## src/rtl/spi_slave_pkg.sv

```systemverilog
// Shared register map and STATUS/CTRL bit indices for the SPI master/slave pair.
// IRQ enable bit indices exist only when SPI_SLAVE_IRQ_EN is defined.
package spi_slave_pkg;

  localparam logic [3:0] ADDR_STATUS   = 4'd0;
  localparam logic [3:0] ADDR_DATA_OUT = 4'd1;
  localparam logic [3:0] ADDR_DATA_IN  = 4'd2;
  localparam logic [3:0] ADDR_CTRL     = 4'd3;

  localparam int unsigned STAT_SEL      = 0;
  localparam int unsigned STAT_RX_FULL  = 1;
  localparam int unsigned STAT_OVERRUN  = 2;
  localparam int unsigned STAT_TX_EMPTY = 3;

  localparam int unsigned CTRL_CPHA = 0;
  localparam int unsigned CTRL_CPOL = 1;
  localparam int unsigned CTRL_EN   = 2;
`ifdef SPI_SLAVE_IRQ_EN
  localparam int unsigned CTRL_RXIE = 4;
  localparam int unsigned CTRL_TXIE = 5;
`endif

  function automatic logic [7:0] pack_status(input logic sel, input logic rx_full,
                                             input logic overrun, input logic tx_empty);
    logic [7:0] s;
    s = '0;
    s[STAT_SEL]      = sel;
    s[STAT_RX_FULL]  = rx_full;
    s[STAT_OVERRUN]  = overrun;
    s[STAT_TX_EMPTY] = tx_empty;
    return s;
  endfunction

endpackage

```

## src/rtl/spi_slave_sync.sv

```systemverilog
// Multi-flop synchronizer with rise/fall detection on the synchronized level.
// RESET_VAL presets the chain so no spurious edge appears out of reset.
module spi_sync_edge #(
  parameter int unsigned SYNC_STAGES = 2,
  parameter logic        RESET_VAL   = 1'b0
) (
  input  logic clk_i,
  input  logic rst_i,
  input  logic d_i,
  output logic q_o,
  output logic rise_o,
  output logic fall_o
);

  // One flop beyond the synchronizer holds the previous level for edge detection.
  logic [SYNC_STAGES:0] sync_q;

  always_ff @(posedge clk_i or posedge rst_i) begin
    if (rst_i) sync_q <= {(SYNC_STAGES + 1){RESET_VAL}};
    else       sync_q <= {sync_q[SYNC_STAGES-1:0], d_i};
  end

  assign q_o    = sync_q[SYNC_STAGES-1];
  assign rise_o =  q_o & ~sync_q[SYNC_STAGES];
  assign fall_o = ~q_o &  sync_q[SYNC_STAGES];

endmodule

```

## src/rtl/spi_slave.sv

```systemverilog
// SPI slave endpoint with a 4-register CPU bus, one-byte RX and TX buffers.
// Optional o_irq output and CTRL[5:4] interrupt enables under SPI_SLAVE_IRQ_EN.
module spi_slave
  import spi_slave_pkg::*;
#(
  parameter int unsigned SYNC_STAGES = 2
) (
  input  logic       i_clk,
  input  logic       i_rst,
  input  logic       i_SCLK,
  input  logic       i_MOSI,
  output logic       o_MISO,
  output logic       o_MISO_oe,
  input  logic       i_SS_bar,
  input  logic       i_en,
  input  logic       i_wr,
  input  logic [3:0] i_addr,
  input  logic [7:0] i_data,
  output logic [7:0] o_data
`ifdef SPI_SLAVE_IRQ_EN
  ,
  output logic       o_irq
`endif
);

  logic sclk_s, sclk_rise, sclk_fall;
  logic ss_s, ss_rise, ss_fall;
  logic [SYNC_STAGES-1:0] mosi_q;
  logic mosi_s;

  logic [7:0] ctrl_q, ctrl_d;
  logic [7:0] data_in_q, data_in_d;
  logic [7:0] tx_buf_q, tx_buf_d;
  logic [7:0] tx_shift_q, tx_shift_d;
  logic [6:0] rx_shift_q, rx_shift_d;
  logic [2:0] bit_cnt_q, bit_cnt_d;
  logic       rx_full_q, rx_full_d;
  logic       overrun_q, overrun_d;
  logic       tx_empty_q, tx_empty_d;
  logic [7:0] rdata_q, rdata_d;

  logic cpha, cpol, ctrl_en, selected;
  logic sclk_edge, lead_edge, trail_edge, sample_edge, shift_edge;
  logic load_tx, shift_tx, byte_done;
  logic cpu_rd, cpu_wr;
  logic [7:0] rx_byte, rd_mux;

  spi_sync_edge #(.SYNC_STAGES(SYNC_STAGES), .RESET_VAL(1'b0)) u_sclk_sync (
    .clk_i(i_clk), .rst_i(i_rst), .d_i(i_SCLK),
    .q_o(sclk_s), .rise_o(sclk_rise), .fall_o(sclk_fall)
  );

  spi_sync_edge #(.SYNC_STAGES(SYNC_STAGES), .RESET_VAL(1'b1)) u_ss_sync (
    .clk_i(i_clk), .rst_i(i_rst), .d_i(i_SS_bar),
    .q_o(ss_s), .rise_o(ss_rise), .fall_o(ss_fall)
  );

  // MOSI has the same latency as SCLK so the sampled bit lines up with the edge.
  always_ff @(posedge i_clk or posedge i_rst) begin
    if (i_rst) mosi_q <= '0;
    else       mosi_q <= {mosi_q[SYNC_STAGES-2:0], i_MOSI};
  end
  assign mosi_s = mosi_q[SYNC_STAGES-1];

  assign cpha     = ctrl_q[CTRL_CPHA];
  assign cpol     = ctrl_q[CTRL_CPOL];
  assign ctrl_en  = ctrl_q[CTRL_EN];
  assign selected = ~ss_s & ctrl_en;

  assign sclk_edge   = selected & (sclk_rise | sclk_fall);
  assign lead_edge   = sclk_edge & (sclk_s != cpol);
  assign trail_edge  = sclk_edge & (sclk_s == cpol);
  assign sample_edge = cpha ? trail_edge : lead_edge;
  assign shift_edge  = cpha ? lead_edge  : trail_edge;

  // A shift edge at count 0 starts a byte: for CPHA=1 that is every byte, for
  // CPHA=0 it is the trailing edge after a completed byte (back-to-back frames).
  assign load_tx   = (ss_fall & ctrl_en & ~cpha) | (shift_edge & (bit_cnt_q == 3'd0));
  assign shift_tx  = shift_edge & (bit_cnt_q != 3'd0);
  assign byte_done = sample_edge & (bit_cnt_q == 3'd7);
  assign rx_byte   = {rx_shift_q, mosi_s};

  assign cpu_rd = i_en & ~i_wr;
  assign cpu_wr = i_en &  i_wr;

  always_comb begin
    rd_mux = '0;
    case (i_addr)
      ADDR_STATUS:   rd_mux = pack_status(selected, rx_full_q, overrun_q, tx_empty_q);
      ADDR_DATA_OUT: rd_mux = tx_buf_q;
      ADDR_DATA_IN:  rd_mux = data_in_q;
      ADDR_CTRL:     rd_mux = ctrl_q;
      default:       rd_mux = '0;
    endcase
  end

  always_comb begin
    ctrl_d     = ctrl_q;
    data_in_d  = data_in_q;
    tx_buf_d   = tx_buf_q;
    tx_shift_d = tx_shift_q;
    rx_shift_d = rx_shift_q;
    bit_cnt_d  = bit_cnt_q;
    rx_full_d  = rx_full_q;
    overrun_d  = overrun_q;
    tx_empty_d = tx_empty_q;
    rdata_d    = rdata_q;

    if (cpu_rd) rdata_d = rd_mux;

    if (!selected)        bit_cnt_d = '0;
    else if (sample_edge) bit_cnt_d = bit_cnt_q + 3'd1;

    if (sample_edge) rx_shift_d = rx_byte[6:0];

    if (ss_rise)       tx_shift_d = 8'hFF;
    else if (load_tx)  tx_shift_d = tx_empty_q ? 8'hFF : tx_buf_q;
    else if (shift_tx) tx_shift_d = {tx_shift_q[6:0], 1'b1};

    if (load_tx) tx_empty_d = 1'b1;

    if (cpu_rd && i_addr == ADDR_DATA_IN) rx_full_d = 1'b0;
    if (cpu_wr && i_addr == ADDR_STATUS && i_data[STAT_OVERRUN]) overrun_d = 1'b0;

    // Completion is applied after CPU clears so it wins on a same-cycle collision.
    if (byte_done) begin
      if (!rx_full_q) begin
        data_in_d = rx_byte;
        rx_full_d = 1'b1;
      end else begin
        overrun_d = 1'b1;
      end
    end

    if (cpu_wr && i_addr == ADDR_DATA_OUT) begin
      tx_buf_d   = i_data;
      tx_empty_d = 1'b0;
    end
    if (cpu_wr && i_addr == ADDR_CTRL) ctrl_d = i_data;
  end

  always_ff @(posedge i_clk or posedge i_rst) begin
    if (i_rst) begin
      ctrl_q     <= '0;
      data_in_q  <= '0;
      tx_buf_q   <= '1;
      tx_shift_q <= '1;
      rx_shift_q <= '0;
      bit_cnt_q  <= '0;
      rx_full_q  <= 1'b0;
      overrun_q  <= 1'b0;
      tx_empty_q <= 1'b1;
      rdata_q    <= '0;
    end else begin
      ctrl_q     <= ctrl_d;
      data_in_q  <= data_in_d;
      tx_buf_q   <= tx_buf_d;
      tx_shift_q <= tx_shift_d;
      rx_shift_q <= rx_shift_d;
      bit_cnt_q  <= bit_cnt_d;
      rx_full_q  <= rx_full_d;
      overrun_q  <= overrun_d;
      tx_empty_q <= tx_empty_d;
      rdata_q    <= rdata_d;
    end
  end

  assign o_MISO    = tx_shift_q[7];
  assign o_MISO_oe = selected;
  assign o_data    = rdata_q;

`ifdef SPI_SLAVE_IRQ_EN
  logic irq_q;
  always_ff @(posedge i_clk or posedge i_rst) begin
    if (i_rst) irq_q <= 1'b0;
    else       irq_q <= (rx_full_q & ctrl_q[CTRL_RXIE]) |
                        (tx_empty_q & ctrl_q[CTRL_TXIE] & selected);
  end
  assign o_irq = irq_q;
`endif

endmodule

```

## config.mk

```make
export PLATFORM = asap7
export DESIGN_NAME = spi_slave
export DESIGN_NICKNAME = d
export VERILOG_FILES = /design/src/rtl/spi_slave_pkg.sv /design/src/rtl/spi_slave_sync.sv /design/src/rtl/spi_slave.sv
export SDC_FILE = /design/constraint.sdc
export NUM_CORES = 1
export LEC_CHECK = 0
export BUFFER_PORTS_ARGS = -buffer_cell BUFx2_ASAP7_75t_R
export CAP_MARGIN = 20
export CORE_MARGIN = 1
export CORE_UTILIZATION = 30
export CORNER = WC
export DETAILED_ROUTE_END_ITERATION = 7
export PLACE_DENSITY = 0.46
export SLEW_MARGIN = 10
export SYNTH_ARGS = -nofsm -noshare
export SYNTH_HDL_FRONTEND = slang
export SYNTH_SLANG_ARGS = --single-unit
```

## constraint.sdc

```tcl
# times in ps, capacitances in fF
create_clock -name i_clk -period 610 [get_ports i_clk]
set_clock_uncertainty 10 [all_clocks]
set_input_delay 122 -clock i_clk [delete_from_list [all_inputs] [get_ports i_clk]]
set_output_delay 122 -clock i_clk [all_outputs]
set_load 1 [all_outputs]
```

## asap7_excerpts/config.mk

```make
# Excerpt of asap7/config.mk
# The design's config.mk overrides what is set with ?=.
export DONT_USE_CELLS          = *x1p*_ASAP7* *xp*_ASAP7*
export DONT_USE_CELLS          += SDF* ICG*
export IO_PLACER_H             ?= M4
export IO_PLACER_V             ?= M5
export PLACE_DENSITY ?= 0.60
export MIN_ROUTING_LAYER       ?= M2
export MIN_CLK_ROUTING_LAYER   ?= M4
export MAX_ROUTING_LAYER       ?= M7
```

## asap7_excerpts/tech.lef

```lef
# Excerpt of asap7/lef/asap7_tech_1x_201209.lef
LAYER M2
  TYPE ROUTING ;
  DIRECTION HORIZONTAL ;
  WIDTH 0.018 ;
  PITCH 0.045 0.036 ;
END M2
LAYER M3
  TYPE ROUTING ;
  DIRECTION VERTICAL ;
  PITCH 0.036 ;
  WIDTH 0.018 ;
END M3
LAYER M4
  TYPE ROUTING ;
  DIRECTION HORIZONTAL ;
  PITCH 0.048 ;
  WIDTH 0.024 ;
END M4
LAYER M5
  TYPE ROUTING ;
  DIRECTION VERTICAL ;
  PITCH 0.048 ;
  WIDTH 0.024 ;
END M5
LAYER M6
  TYPE ROUTING ;
  DIRECTION HORIZONTAL ;
  PITCH 0.064 ;
  WIDTH 0.032 ;
END M6
LAYER M7
  TYPE ROUTING ;
  DIRECTION VERTICAL ;
  PITCH 0.064 ;
  WIDTH 0.032 ;
  TYPE ROUTING ;
  DIRECTION VERTICAL ;
END M7
# Excerpt of asap7/lef/asap7sc7p5t_28_R_1x_220121a.lef
SITE asap7sc7p5t
  CLASS CORE ;
  SIZE 0.054 BY 0.270 ;
END asap7sc7p5t
```

## asap7_excerpts/setRC.tcl

```tcl
# Excerpt of asap7/setRC.tcl
# kohm/um and fF/um, for estimates until the routed wires are extracted.
set_layer_rc -layer M2 -resistance 4.62311E-02 -capacitance 1.84542E-01
set_layer_rc -layer M3 -resistance 3.63251E-02 -capacitance 1.53955E-01
set_layer_rc -layer M4 -resistance 2.03083E-02 -capacitance 1.89434E-01
set_layer_rc -layer M5 -resistance 1.93005E-02 -capacitance 1.71593E-01
set_layer_rc -layer M6 -resistance 1.18619E-02 -capacitance 1.76146E-01
set_layer_rc -layer M7 -resistance 1.25311E-02 -capacitance 1.47030E-01
set_wire_rc -signal -resistance 3.23151E-02 -capacitance 1.73323E-01
set_wire_rc -clock -resistance 5.13971E-02 -capacitance 1.44549E-01
```

## asap7_excerpts/cells.lib

```liberty
/* Parts of the Liberty data used for synthesis and timing (excerpt, values as in the source). It
   holds, for a selection of cell families, the type with the most total area after synthesis (run
   1). Some cells of the worst setup path after layout (run 1) are included. Some of that path's
   arcs have their delay table, in full. The other tables are samples, cut to their first index
   points. All files have the units and conditions of the first. Everything else is left out. */
/* asap7/lib/NLDM/asap7sc7p5t_AO_RVT_SS_nldm_211120.lib.gz */
library (asap7sc7p5t_AO_RVT_SS_nldm_211120) {
  delay_model : table_lookup;
  capacitive_load_unit (1,ff);
  leakage_power_unit : "1pW";
  time_unit : "1ps";
  voltage_unit : "1V";
  nom_temperature : 100;
  nom_voltage : 0.63;
  operating_conditions (PVT_0P63V_100C) {
    process : 1;
    temperature : 100;
    voltage : 0.63;
  }
  lu_table_template (delay_template_7x7_x1) {
    variable_1 : input_net_transition;
    variable_2 : total_output_net_capacitance;
  }
  cell (AOI211x1_ASAP7_75t_R) {
    area : 0.17496;
    pin (Y) {
      direction : output;
      function : "(!A1 * !B * !C) + (!A2 * !B * !C)";
      timing () {
        related_pin : "A2";
        timing_sense : negative_unate;
        timing_type : combinational;
        cell_fall (delay_template_7x7_x1) {
          index_1 ("5, 10, 20, 40, 80, 160, 320");
          index_2 ("0.72, 1.44, 2.88, 5.76, 11.52, 23.04, 46.08");
          values ( \
            "20.693, 27.2204, 40.0144, 65.2986, 115.621, 216.016, 416.65", \
            "22.1795, 28.7301, 41.5205, 66.8156, 117.127, 217.537, 418.15", \
            "25.3933, 31.9977, 44.7883, 70.1771, 120.42, 220.757, 421.344", \
            "32.2798, 38.9052, 51.6994, 76.8489, 127.073, 227.343, 427.948", \
            "43.2358, 51.6039, 65.8534, 91.2087, 141.285, 241.168, 441.396", \
            "58.7944, 70.0529, 88.9804, 119.217, 169.525, 268.992, 468.381", \
            "81.6399, 96.4363, 121.472, 161.223, 224.27, 324.344, 524.703" \
          );
        }
      }
    }
    pin (A1) {
      direction : input;
      capacitance : 0.760731;
    }
    pin (A2) {
      direction : input;
      capacitance : 0.842862;
    }
    pin (B) {
      direction : input;
      capacitance : 0.820116;
    }
    pin (C) {
      direction : input;
      capacitance : 0.904409;
    }
  }
  cell (AOI21x1_ASAP7_75t_R) {
    area : 0.11664;
    leakage_power () {
      value : 1808.77;
    }
    pin (Y) {
      direction : output;
      function : "(!A1 * !B) + (!A2 * !B)";
    }
    pin (A1) {
      direction : input;
      capacitance : 1.02945;
    }
    pin (A2) {
      direction : input;
      capacitance : 0.885352;
    }
    pin (B) {
      direction : input;
      capacitance : 1.06635;
    }
  }
}
/* asap7/lib/NLDM/asap7sc7p5t_OA_RVT_SS_nldm_211120.lib.gz */
library (asap7sc7p5t_OA_RVT_SS_nldm_211120) {
  power_lut_template (power_template_7x7_x1) {
    variable_1 : input_transition_time;
    variable_2 : total_output_net_capacitance;
  }
  cell (OA21x2_ASAP7_75t_R) {
    area : 0.10206;
    leakage_power () {
      value : 2495.68;
    }
    pin (Y) {
      direction : output;
      function : "(A1 * B) + (A2 * B)";
      internal_power () {
        related_pin : "B";
        when : "(!A1 * A2)";
        rise_power (power_template_7x7_x1) {
          index_1 ("5, 10");
          index_2 ("1.44, 2.88, 5.76");
          values ( \
            "0.137654, 0.143701, 0.149335", \
            "0.135728, 0.141562, 0.147293" \
          );
        }
      }
    }
    pin (A1) {
      direction : input;
      capacitance : 0.513005;
    }
    pin (A2) {
      direction : input;
      capacitance : 0.542924;
    }
    pin (B) {
      direction : input;
      capacitance : 0.531608;
    }
  }
}
/* asap7/lib/NLDM/asap7sc7p5t_SEQ_RVT_SS_nldm_220123.lib */
library (asap7sc7p5t_SEQ_RVT_SS_nldm_220123) {
  lu_table_template (delay_template_7x7) {
    variable_1 : input_net_transition;
    variable_2 : total_output_net_capacitance;
  }
  power_lut_template (passive_power_template_7x1) {
    variable_1 : input_transition_time;
  }
  cell (DFFASRHQNx1_ASAP7_75t_R) {
    area : 0.37908;
    leakage_power () {
      value : 4004.39;
    }
    pin (QN) {
      direction : output;
      function : "IQN";
      timing () {
        related_pin : "CLK";
        timing_sense : non_unate;
        timing_type : rising_edge;
        cell_fall (delay_template_7x7) {
          index_1 ("5, 10, 20, 40, 80, 160, 320");
          index_2 ("0.72, 1.44, 2.88, 5.76, 11.52, 23.04, 46.08");
          values ( \
            "80.3453, 89.6984, 103.894, 124.444, 157.11, 215.258, 327.35", \
            "82.1774, 91.5516, 105.75, 126.286, 158.988, 217.08, 329.112", \
            "85.879, 95.2297, 109.433, 129.978, 162.66, 220.817, 332.963", \
            "92.7843, 102.134, 116.347, 136.878, 169.595, 227.733, 339.94", \
            "103.8, 113.186, 127.4, 147.952, 180.674, 238.76, 350.848", \
            "119.48, 128.851, 143.06, 163.615, 196.357, 254.443, 366.515", \
            "141.763, 151.05, 165.217, 185.76, 218.484, 276.574, 388.898" \
          );
        }
      }
    }
    pin (CLK) {
      direction : input;
      capacitance : 0.433982;
      internal_power () {
        when : "(!D * !RESETN * !SETN * !QN)";
        rise_power (passive_power_template_7x1) {
          index_1 ("5, 10");
          values ( \
            "0.212268, 0.210696" \
          );
        }
      }
    }
    pin (D) {
      direction : input;
      capacitance : 0.527811;
    }
    pin (RESETN) {
      direction : input;
      capacitance : 0.704025;
    }
    pin (SETN) {
      direction : input;
      capacitance : 1.02641;
    }
    ff (IQN,IQNN) {
      clear : "!SETN";
      clocked_on : "CLK";
      next_state : "!D";
      preset : "!RESETN";
    }
  }
}
/* asap7/lib/NLDM/asap7sc7p5t_SIMPLE_RVT_SS_nldm_211120.lib.gz */
library (asap7sc7p5t_SIMPLE_RVT_SS_nldm_211120) {
  lu_table_template (delay_template_7x7_x1) {
    variable_1 : input_net_transition;
    variable_2 : total_output_net_capacitance;
  }
  cell (AND3x1_ASAP7_75t_R) {
    area : 0.08748;
    pin (Y) {
      direction : output;
      function : "(A * B * C)";
      timing () {
        related_pin : "C";
        timing_sense : positive_unate;
        timing_type : combinational;
        cell_fall (delay_template_7x7_x1) {
          index_1 ("5, 10, 20, 40, 80, 160, 320");
          index_2 ("0.72, 1.44, 2.88, 5.76, 11.52, 23.04, 46.08");
          values ( \
            "22.2503, 26.3126, 33.6725, 47.818, 75.7973, 131.546, 242.895", \
            "23.9155, 27.985, 35.3525, 49.5007, 77.4837, 133.234, 244.59", \
            "27.5578, 31.6213, 39.0076, 53.1707, 81.1565, 136.908, 248.266", \
            "34.0864, 38.1808, 45.5834, 59.8117, 87.7952, 143.568, 254.912", \
            "43.0254, 47.39, 55.0023, 69.3299, 97.2715, 153.021, 264.387", \
            "54.7418, 59.4017, 67.3127, 81.7449, 109.914, 165.753, 277.107", \
            "69.2285, 74.5931, 82.9468, 97.5858, 125.737, 181.645, 293.199" \
          );
        }
      }
    }
    pin (A) {
      direction : input;
      capacitance : 0.548668;
    }
    pin (B) {
      direction : input;
      capacitance : 0.511133;
    }
    pin (C) {
      direction : input;
      capacitance : 0.510343;
    }
  }
  cell (AND4x1_ASAP7_75t_R) {
    area : 0.10206;
    leakage_power () {
      value : 1383.4;
    }
    pin (Y) {
      direction : output;
      function : "(A * B * C * D)";
    }
    pin (A) {
      direction : input;
      capacitance : 0.553061;
    }
    pin (B) {
      direction : input;
      capacitance : 0.510941;
    }
    pin (C) {
      direction : input;
      capacitance : 0.507309;
    }
    pin (D) {
      direction : input;
      capacitance : 0.526481;
    }
  }
  cell (NAND2x1_ASAP7_75t_R) {
    area : 0.08748;
    leakage_power () {
      value : 1019.9;
    }
    pin (Y) {
      direction : output;
      function : "(!A) + (!B)";
    }
    pin (A) {
      direction : input;
      capacitance : 0.924899;
    }
    pin (B) {
      direction : input;
      capacitance : 0.924444;
    }
  }
}
```

# Use of the excerpt's cells after synthesis (run 1)
# synth_cell_usage
cell_type,n,total_area_um2
DFFASRHQNx1,61,23.124
OA21x2,30,3.062
AOI21x1,19,2.216
AND4x1,21,2.143
NAND2x1,23,2.012
AOI211x1,8,1.400
AND3x1,5,0.437
other types (25),109,9.783
all cells,276,44.177

# Worst setup path after layout (run 1), arc by arc
# Loads are pin plus wire capacitance. Wire resistance can move a delay away from a plain table lookup.
# layout_launch
path_kind,register to register
launch_clk_at_ps,90.3
# layout_path_arcs
cell_type,pins,edge_in_out,wire_delay_in_ps,input_slew_ps,fanout,load_fF,arc_delay_ps
DFFASRHQNx1,CLK to QN,rise to fall,0.0,29.9,6,5.19,129.1
XOR2x2,A to Y,fall to fall,0.3,84.7,2,1.28,62.1
AND3x1,C to Y,fall to fall,0.1,19.5,1,0.57,26.5
OA21x2,A2 to Y,fall to fall,0.0,12.1,9,6.36,53.3
AOI211x1,B to Y,fall to rise,0.3,43.1,8,8.71,103.5
AOI211x1,A2 to Y,rise to fall,0.7,204.6,1,0.73,65.2
# layout_path_end
arrival_ps,531.7
required_time_ps,676.9
slack_ps,145.2

==> results of run 1 <==
-- path summary, 6_finish.rpt --
check	startpoint	to	slack, ps	cells after the start
worst min-delay path	i_SS_bar	u_ss_sync.sync_q[0]	19	1
worst max-delay path	ctrl_q[0]	tx_shift_q[2]	145	5
max in group asynchronous	i_rst	rx_full_q	366	3
worst max register to register	ctrl_q[0]	tx_shift_q[2]	145	5
worst min register to register	u_sclk_sync.sync_q[0]	u_sclk_sync.sync_q[1]	54	1
min in group asynchronous	i_rst	u_sclk_sync.sync_q[0]	54	2
-- cell usage after synthesis (2+ instances only) --
| cell | count |
|---|---|
| OR3x1 | 6 |
| AOI211x1 | 8 |
| OA211x2 | 5 |
| OAI21x1 | 2 |
| AOI21x1 | 19 |
| OAI22x1 | 2 |
| BUFx2 | 17 |
| INVx1 | 25 |
| INVx2 | 2 |
| OR2x2 | 4 |
| AO21x1 | 3 |
| OR4x1 | 5 |
| DFFASRHQNx1 | 61 |
| AND2x2 | 18 |
| AND3x1 | 5 |
| NAND2x1 | 23 |
| OA21x2 | 30 |
| AND4x1 | 21 |
| OA222x2 | 7 |
-- critical path, cell delays in order, from the launching register on --
cell	delay [ps]
DFFASRHQNx1	129
XOR2x2	62
AND3x1	27
OA21x2	53
AOI211x1	103
AOI211x1	65
-- layout make-up --
class / count / area (um^2)
Sequential cell: 61 / 23.1
Multi-Input combinational cell: 166 / 18.1
Tap cell: 88 / 2.57
Tie cell: 61 / 2.67
Clock buffer: 16 / 2.29
Inverter: 28 / 1.33
Timing Repair Buffer: 30 / 2.20
Fill cell: 730 / 91.4
-- logic make-up after synthesis --
group	count (synthesis)	share of synthesized area
AND/OR/NAND/NOR	84	0.178
AO/OA/AOI/OAI	79	0.221
flip-flops	61	0.523
buffers and inverters	48	0.0653
XOR/XNOR	3	0.0112
other	1	0.000990
-- state kept, by name, summed over array words and instances, names as in the netlist --
| name | flops |
|---|---|
| o_data | 8 |
| tx_shift_q | 8 |
| rx_full_q | 1 |
| ctrl_q | 8 |
| tx_empty_q | 1 |
| u_ss_sync.sync_q | 3 |
| tx_buf_q | 8 |
| data_in_q | 8 |
| u_sclk_sync.sync_q | 3 |
| rx_shift_q | 7 |
| mosi_q | 2 |
| bit_cnt_q | 3 |
| overrun_q | 1 |
-- report_power, final --
part	total, mW	leakage [nW]	internal [mW]	switching, mW
logic	0.0401	285	0.0197	0.0201
registers	0.110	156	0.0946	0.0151
clock network	0.0889	42.7	0.0559	0.0329
-- layer usage --
metal | share of wire | vias to the layer above
M5 | 0.033 | 0
M3 | 0.49 | 83
M7 | 0 | -
M2 | 0.43 | 1632
M1 | - | 1064
M6 | 0 | 0
M4 | 0.047 | 28
-- stage by stage --
stage,utilization,hold slack (ps),area [um^2],setup WS (ps)
final,0.364,18.9,52.3,145
after floorplan,-,57.2,46.8,51.6
after CTS,0.364,13.5,52.3,142
after global placement,0.348,58.1,50.0,148
after detailed placement,0.348,58.0,50.0,143
after global routing,0.364,8.98,52.3,119
==> results.toml, run 1 <==
[run_status]
status = "finished clean"

[sta]
slew_violations = 0
relSlewSlack = 0.348
period_needed_ps = 465
hold_viol = 0
fin_crit_sh = 0.762
setup_viol = 0
worst_slew_pin_slew_ps = 209
finalSetupTns_ps = 0
max_freq_mhz = 2150
rsz0062_at_grt = "false"

[power_and_ir_drop]
power_leakage_nw = 484
power_density_nw_per_um2 = 4570
irDropWorstVdd_mv = 1.25
finalPower_mw = 0.239

[cts]
htreeDepth = 3
clock_latency_ps = 91
cts_hold_buf = 0
clockBufferDepth = 2
cts_setup_buffers = 0
cts.sinks = 61
cts_resized = 0
clk_transition_reported_paths_ps = 30
tritoncts = "built"
cts-buffers-inserted = 9
cts_root_buf = "BUFx4"

[placement]
dp_hpwl_um = 645
gp_congestion = 0.516
place_inst = 434
port-buffer-count = 28

[drt]
num_vias = 2807
totalWireLength_um = 889
wl_m2_um = 381
wl_per_cell_um = 1.98
firstDrtPassIters = 4
dr_wl_m4_um = 42
drcViolationCount = 0
m3WireLength_um = 436
postRouteAntennaNets = 0
drtIter0Drc = 69
vias_per_cell = 6.24

[flow_run]
drv_cap = 0

[yosys]
synth_cells = 276
syn_area_um2 = 44.2
syn_area_per_cell_um2 = 0.160
ys_top_cells_by_area = "DFFASRHQNx1 52%, OA21x2 6.9%, AOI21x1 5.0%"
synth_area_leader_cell = "DFFASRHQNx1"
yosysTopAreaCellShare = 0.523
synth_warnings = 1
async_reset_ff_frac = 1.00
yosysSeqAreaShare = 0.523
synth_flop_cell = "DFFASRHQNx1"
synth_seq_cells = 61
synth_cell_types = 32

[grt]
grt_busiest_layer = "M2"
grt_pass1_wl_um = 1420
use_m3 = 0.111
grt_pass1_vias = 2626
m2_usage = 0.137
grt-ovfl-total = 0
grt_usage = 0.0596
m4_usage = 0.0225
grt_start_max_net_pins = 34

[cells_and_area]
fin_cells = 450
layout_common_cells = "61 x DFFASRHQNx1, 61 x TIEHIx1, 30 x OA21x2"
syn_to_final_growth_pct = 18.4
layout.nets = 376
antenna_cells = 0
drive_gt1_frac = 0.326

[critical_path]
cp_max_fo = 9
crit_required_ps = 677
arrival_ps = 532
crit_type = "reg2reg"
start_kind = "register"
endpoint_kind = "register"

[floorplanning]
row_count = 44
ios = 29
initial_utilization = 0.307
die_w_um = 14.1
die_area_um2 = 200
fp.coreArea_um2 = 144
die_height_um = 14.1

[hold_path]
min_path_type = "in2reg"
(Power assumes the default switching activity.)
==> run 2, diff against run 1 <==
==> constraint.sdc (replaced) <==
# times in ps, capacitances in fF
create_clock -name i_clk -period 490 [get_ports i_clk]
set_clock_uncertainty 10 [all_clocks]
set_input_delay 98 -clock i_clk [delete_from_list [all_inputs] [get_ports i_clk]]
set_output_delay 98 -clock i_clk [all_outputs]
set_load 1 [all_outputs]
==> run 2 against run 1 <==
Hold slack improved by 5.0 ps. Combinational power up 32%. Final cell count rose by 2.2%. Utilization grew 0.25 points. Die area unchanged. Global-route usage shrank 0.064 points. Fmax rose by 2.9%. Final area up 0.70%. Flip-flop and latch count is the same. Power rose by 17%. Clock power grew 1%. Non-clock buffer count grew 11. Critical path type unchanged.
==> results.toml, run 2 (synthesis gave the netlist of run 1 again) <==
[cts]
cts_hold_buf = 3
htreeDepth = 3
cts_root_buf = "BUFx4"
cts-buffers-inserted = 9
clockBufferDepth = 2
cts.sinks = 61
cts_resized = 0
tritoncts = "built"
cts_setup_buffers = 0
clk_transition_reported_paths_ps = 29
clock_latency_ps = 88

[drt]
m3WireLength_um = 455
wl_m2_um = 380
totalWireLength_um = 903
firstDrtPassIters = 4
vias_per_cell = 6.37
drtIter0Drc = 74
postRouteAntennaNets = 0
dr_wl_m4_um = 42
drcViolationCount = 0
num_vias = 2930
wl_per_cell_um = 1.96

[cells_and_area]
fill_cells = 724
layout.nets = 387
multi_input_area_um2 = 18.1
syn_to_final_growth_pct = 19.2
layout_common_cells = "61 x DFFASRHQNx1, 61 x TIEHIx1, 40 x BUFx2"
antenna_cells = 0
drive_gt1_frac = 0.344
regArea_um2 = 23.1
fin_cells = 460

[critical_path]
endpoint_kind = "register"
slowest_stage = "DFFASRHQNx1"
arrival_ps = 514
cp_slowest_stage_delay_ps = 123
start_kind = "register"
crit_type = "reg2reg"
cpMostUsedCell = "AOI211x1"
cp_max_fo = 9
crit_required_ps = 552
crit_chain = "XOR2x2 > AND3x1 > OA21x2 > AOI211x1 > AOI211x1"

[floorplanning]
row_count = 44
initial_utilization = 0.307
die_w_um = 14.1
fp.coreArea_um2 = 144
die_area_um2 = 200
die_height_um = 14.1
ios = 29

[power_and_ir_drop]
power_leakage_nw = 490
irDropWorstVdd_mv = 1.35
power_density_nw_per_um2 = 5290

[placement]
place_inst = 442
dp_hpwl_um = 656
port-buffer-count = 28
gp_congestion = 0.531

[hold_path]
min_path_type = "in2reg"

[sta]
max_freq_mhz = 2210
finalSetupTns_ps = 0
hold_viol = 0
relSlewSlack = 0.324
fin_crit_sh = 0.922
worst_slew_pin_slew_ps = 216
rsz0062_at_grt = "false"
period_needed_ps = 452
setup_viol = 0
slew_violations = 0

[grt]
grt_start_max_net_pins = 39
grt_pass1_vias = 2780
grt_pass1_wl_um = 1440
grt-ovfl-total = 0
grt_usage = 0.0590

[run_status]
status = "finished clean"

[flow_run]
drv_cap = 0
-- run 2: worst paths after layout --
path                                        from                    end  slack (ps)  cells past startpoint
max in group asynchronous                  i_rst              mosi_q[1]         278                      3
hold reg to reg            u_sclk_sync.sync_q[0]  u_sclk_sync.sync_q[1]          53                      1
hold / removal                          i_SS_bar    u_ss_sync.sync_q[0]          24                      2
setup reg to reg                       ctrl_q[0]          tx_shift_q[1]          38                      5
min in group asynchronous                  i_rst              o_data[5]          44                      2
setup / recovery                       ctrl_q[0]          tx_shift_q[1]          38                      5
-- run 2: critical path, delay by kind of cell (launching register included) --
| family | cells | cell delay (ps) |
|---|---|---|
| DFF | 1 | 123 |
| and+or+nand+nor | 1 | 26 |
| AOI/OAI and AO/OA | 3 | 215 |
| xor gates and xnor gates | 1 | 60 |
-- run 2: metal layers --
| layer | global-route usage | part of all wire |
|---|---|---|
| M2 | 0.133 | 0.42 |
| M3 | 0.116 | 0.50 |
| M4 | 0.0204 | 0.047 |
| M5 | 0.0194 | 0.027 |
| M6 | 0 | 0 |
| M7 | 0 | 0 |
-- run 2: through the flow --
step           hold WS [ps]  setup WS [ps]   util  total power, mW  area, um^2
2_1_floorplan          57.2           31.5      -            0.179        46.8
3_3_place_gp           58.0           50.9  0.352            0.191        50.7
3_5_place_dp           58.3           43.2  0.352            0.191        50.7
4_1_cts                19.6           36.6  0.366            0.281        52.7
5_1_grt                16.2           13.3  0.366            0.289        52.7
6_report               23.9           38.4  0.366            0.279        52.7
-- run 2: report_power, final --
group          internal, mW  switching (mW)  total (mW)
clock network        0.0515          0.0387      0.0902
registers             0.118          0.0176       0.136
logic                0.0261          0.0264      0.0528
-- run 2: final cells by class --
class | instances | share of cell area
inverter | 28 | 0.0252
clock buffer | 15 | 0.0341
timing repair buffer | 41 | 0.0581
tie | 61 | 0.0507
tap | 88 | 0.0487
multi-input combinational | 166 | 0.344
sequential | 61 | 0.439
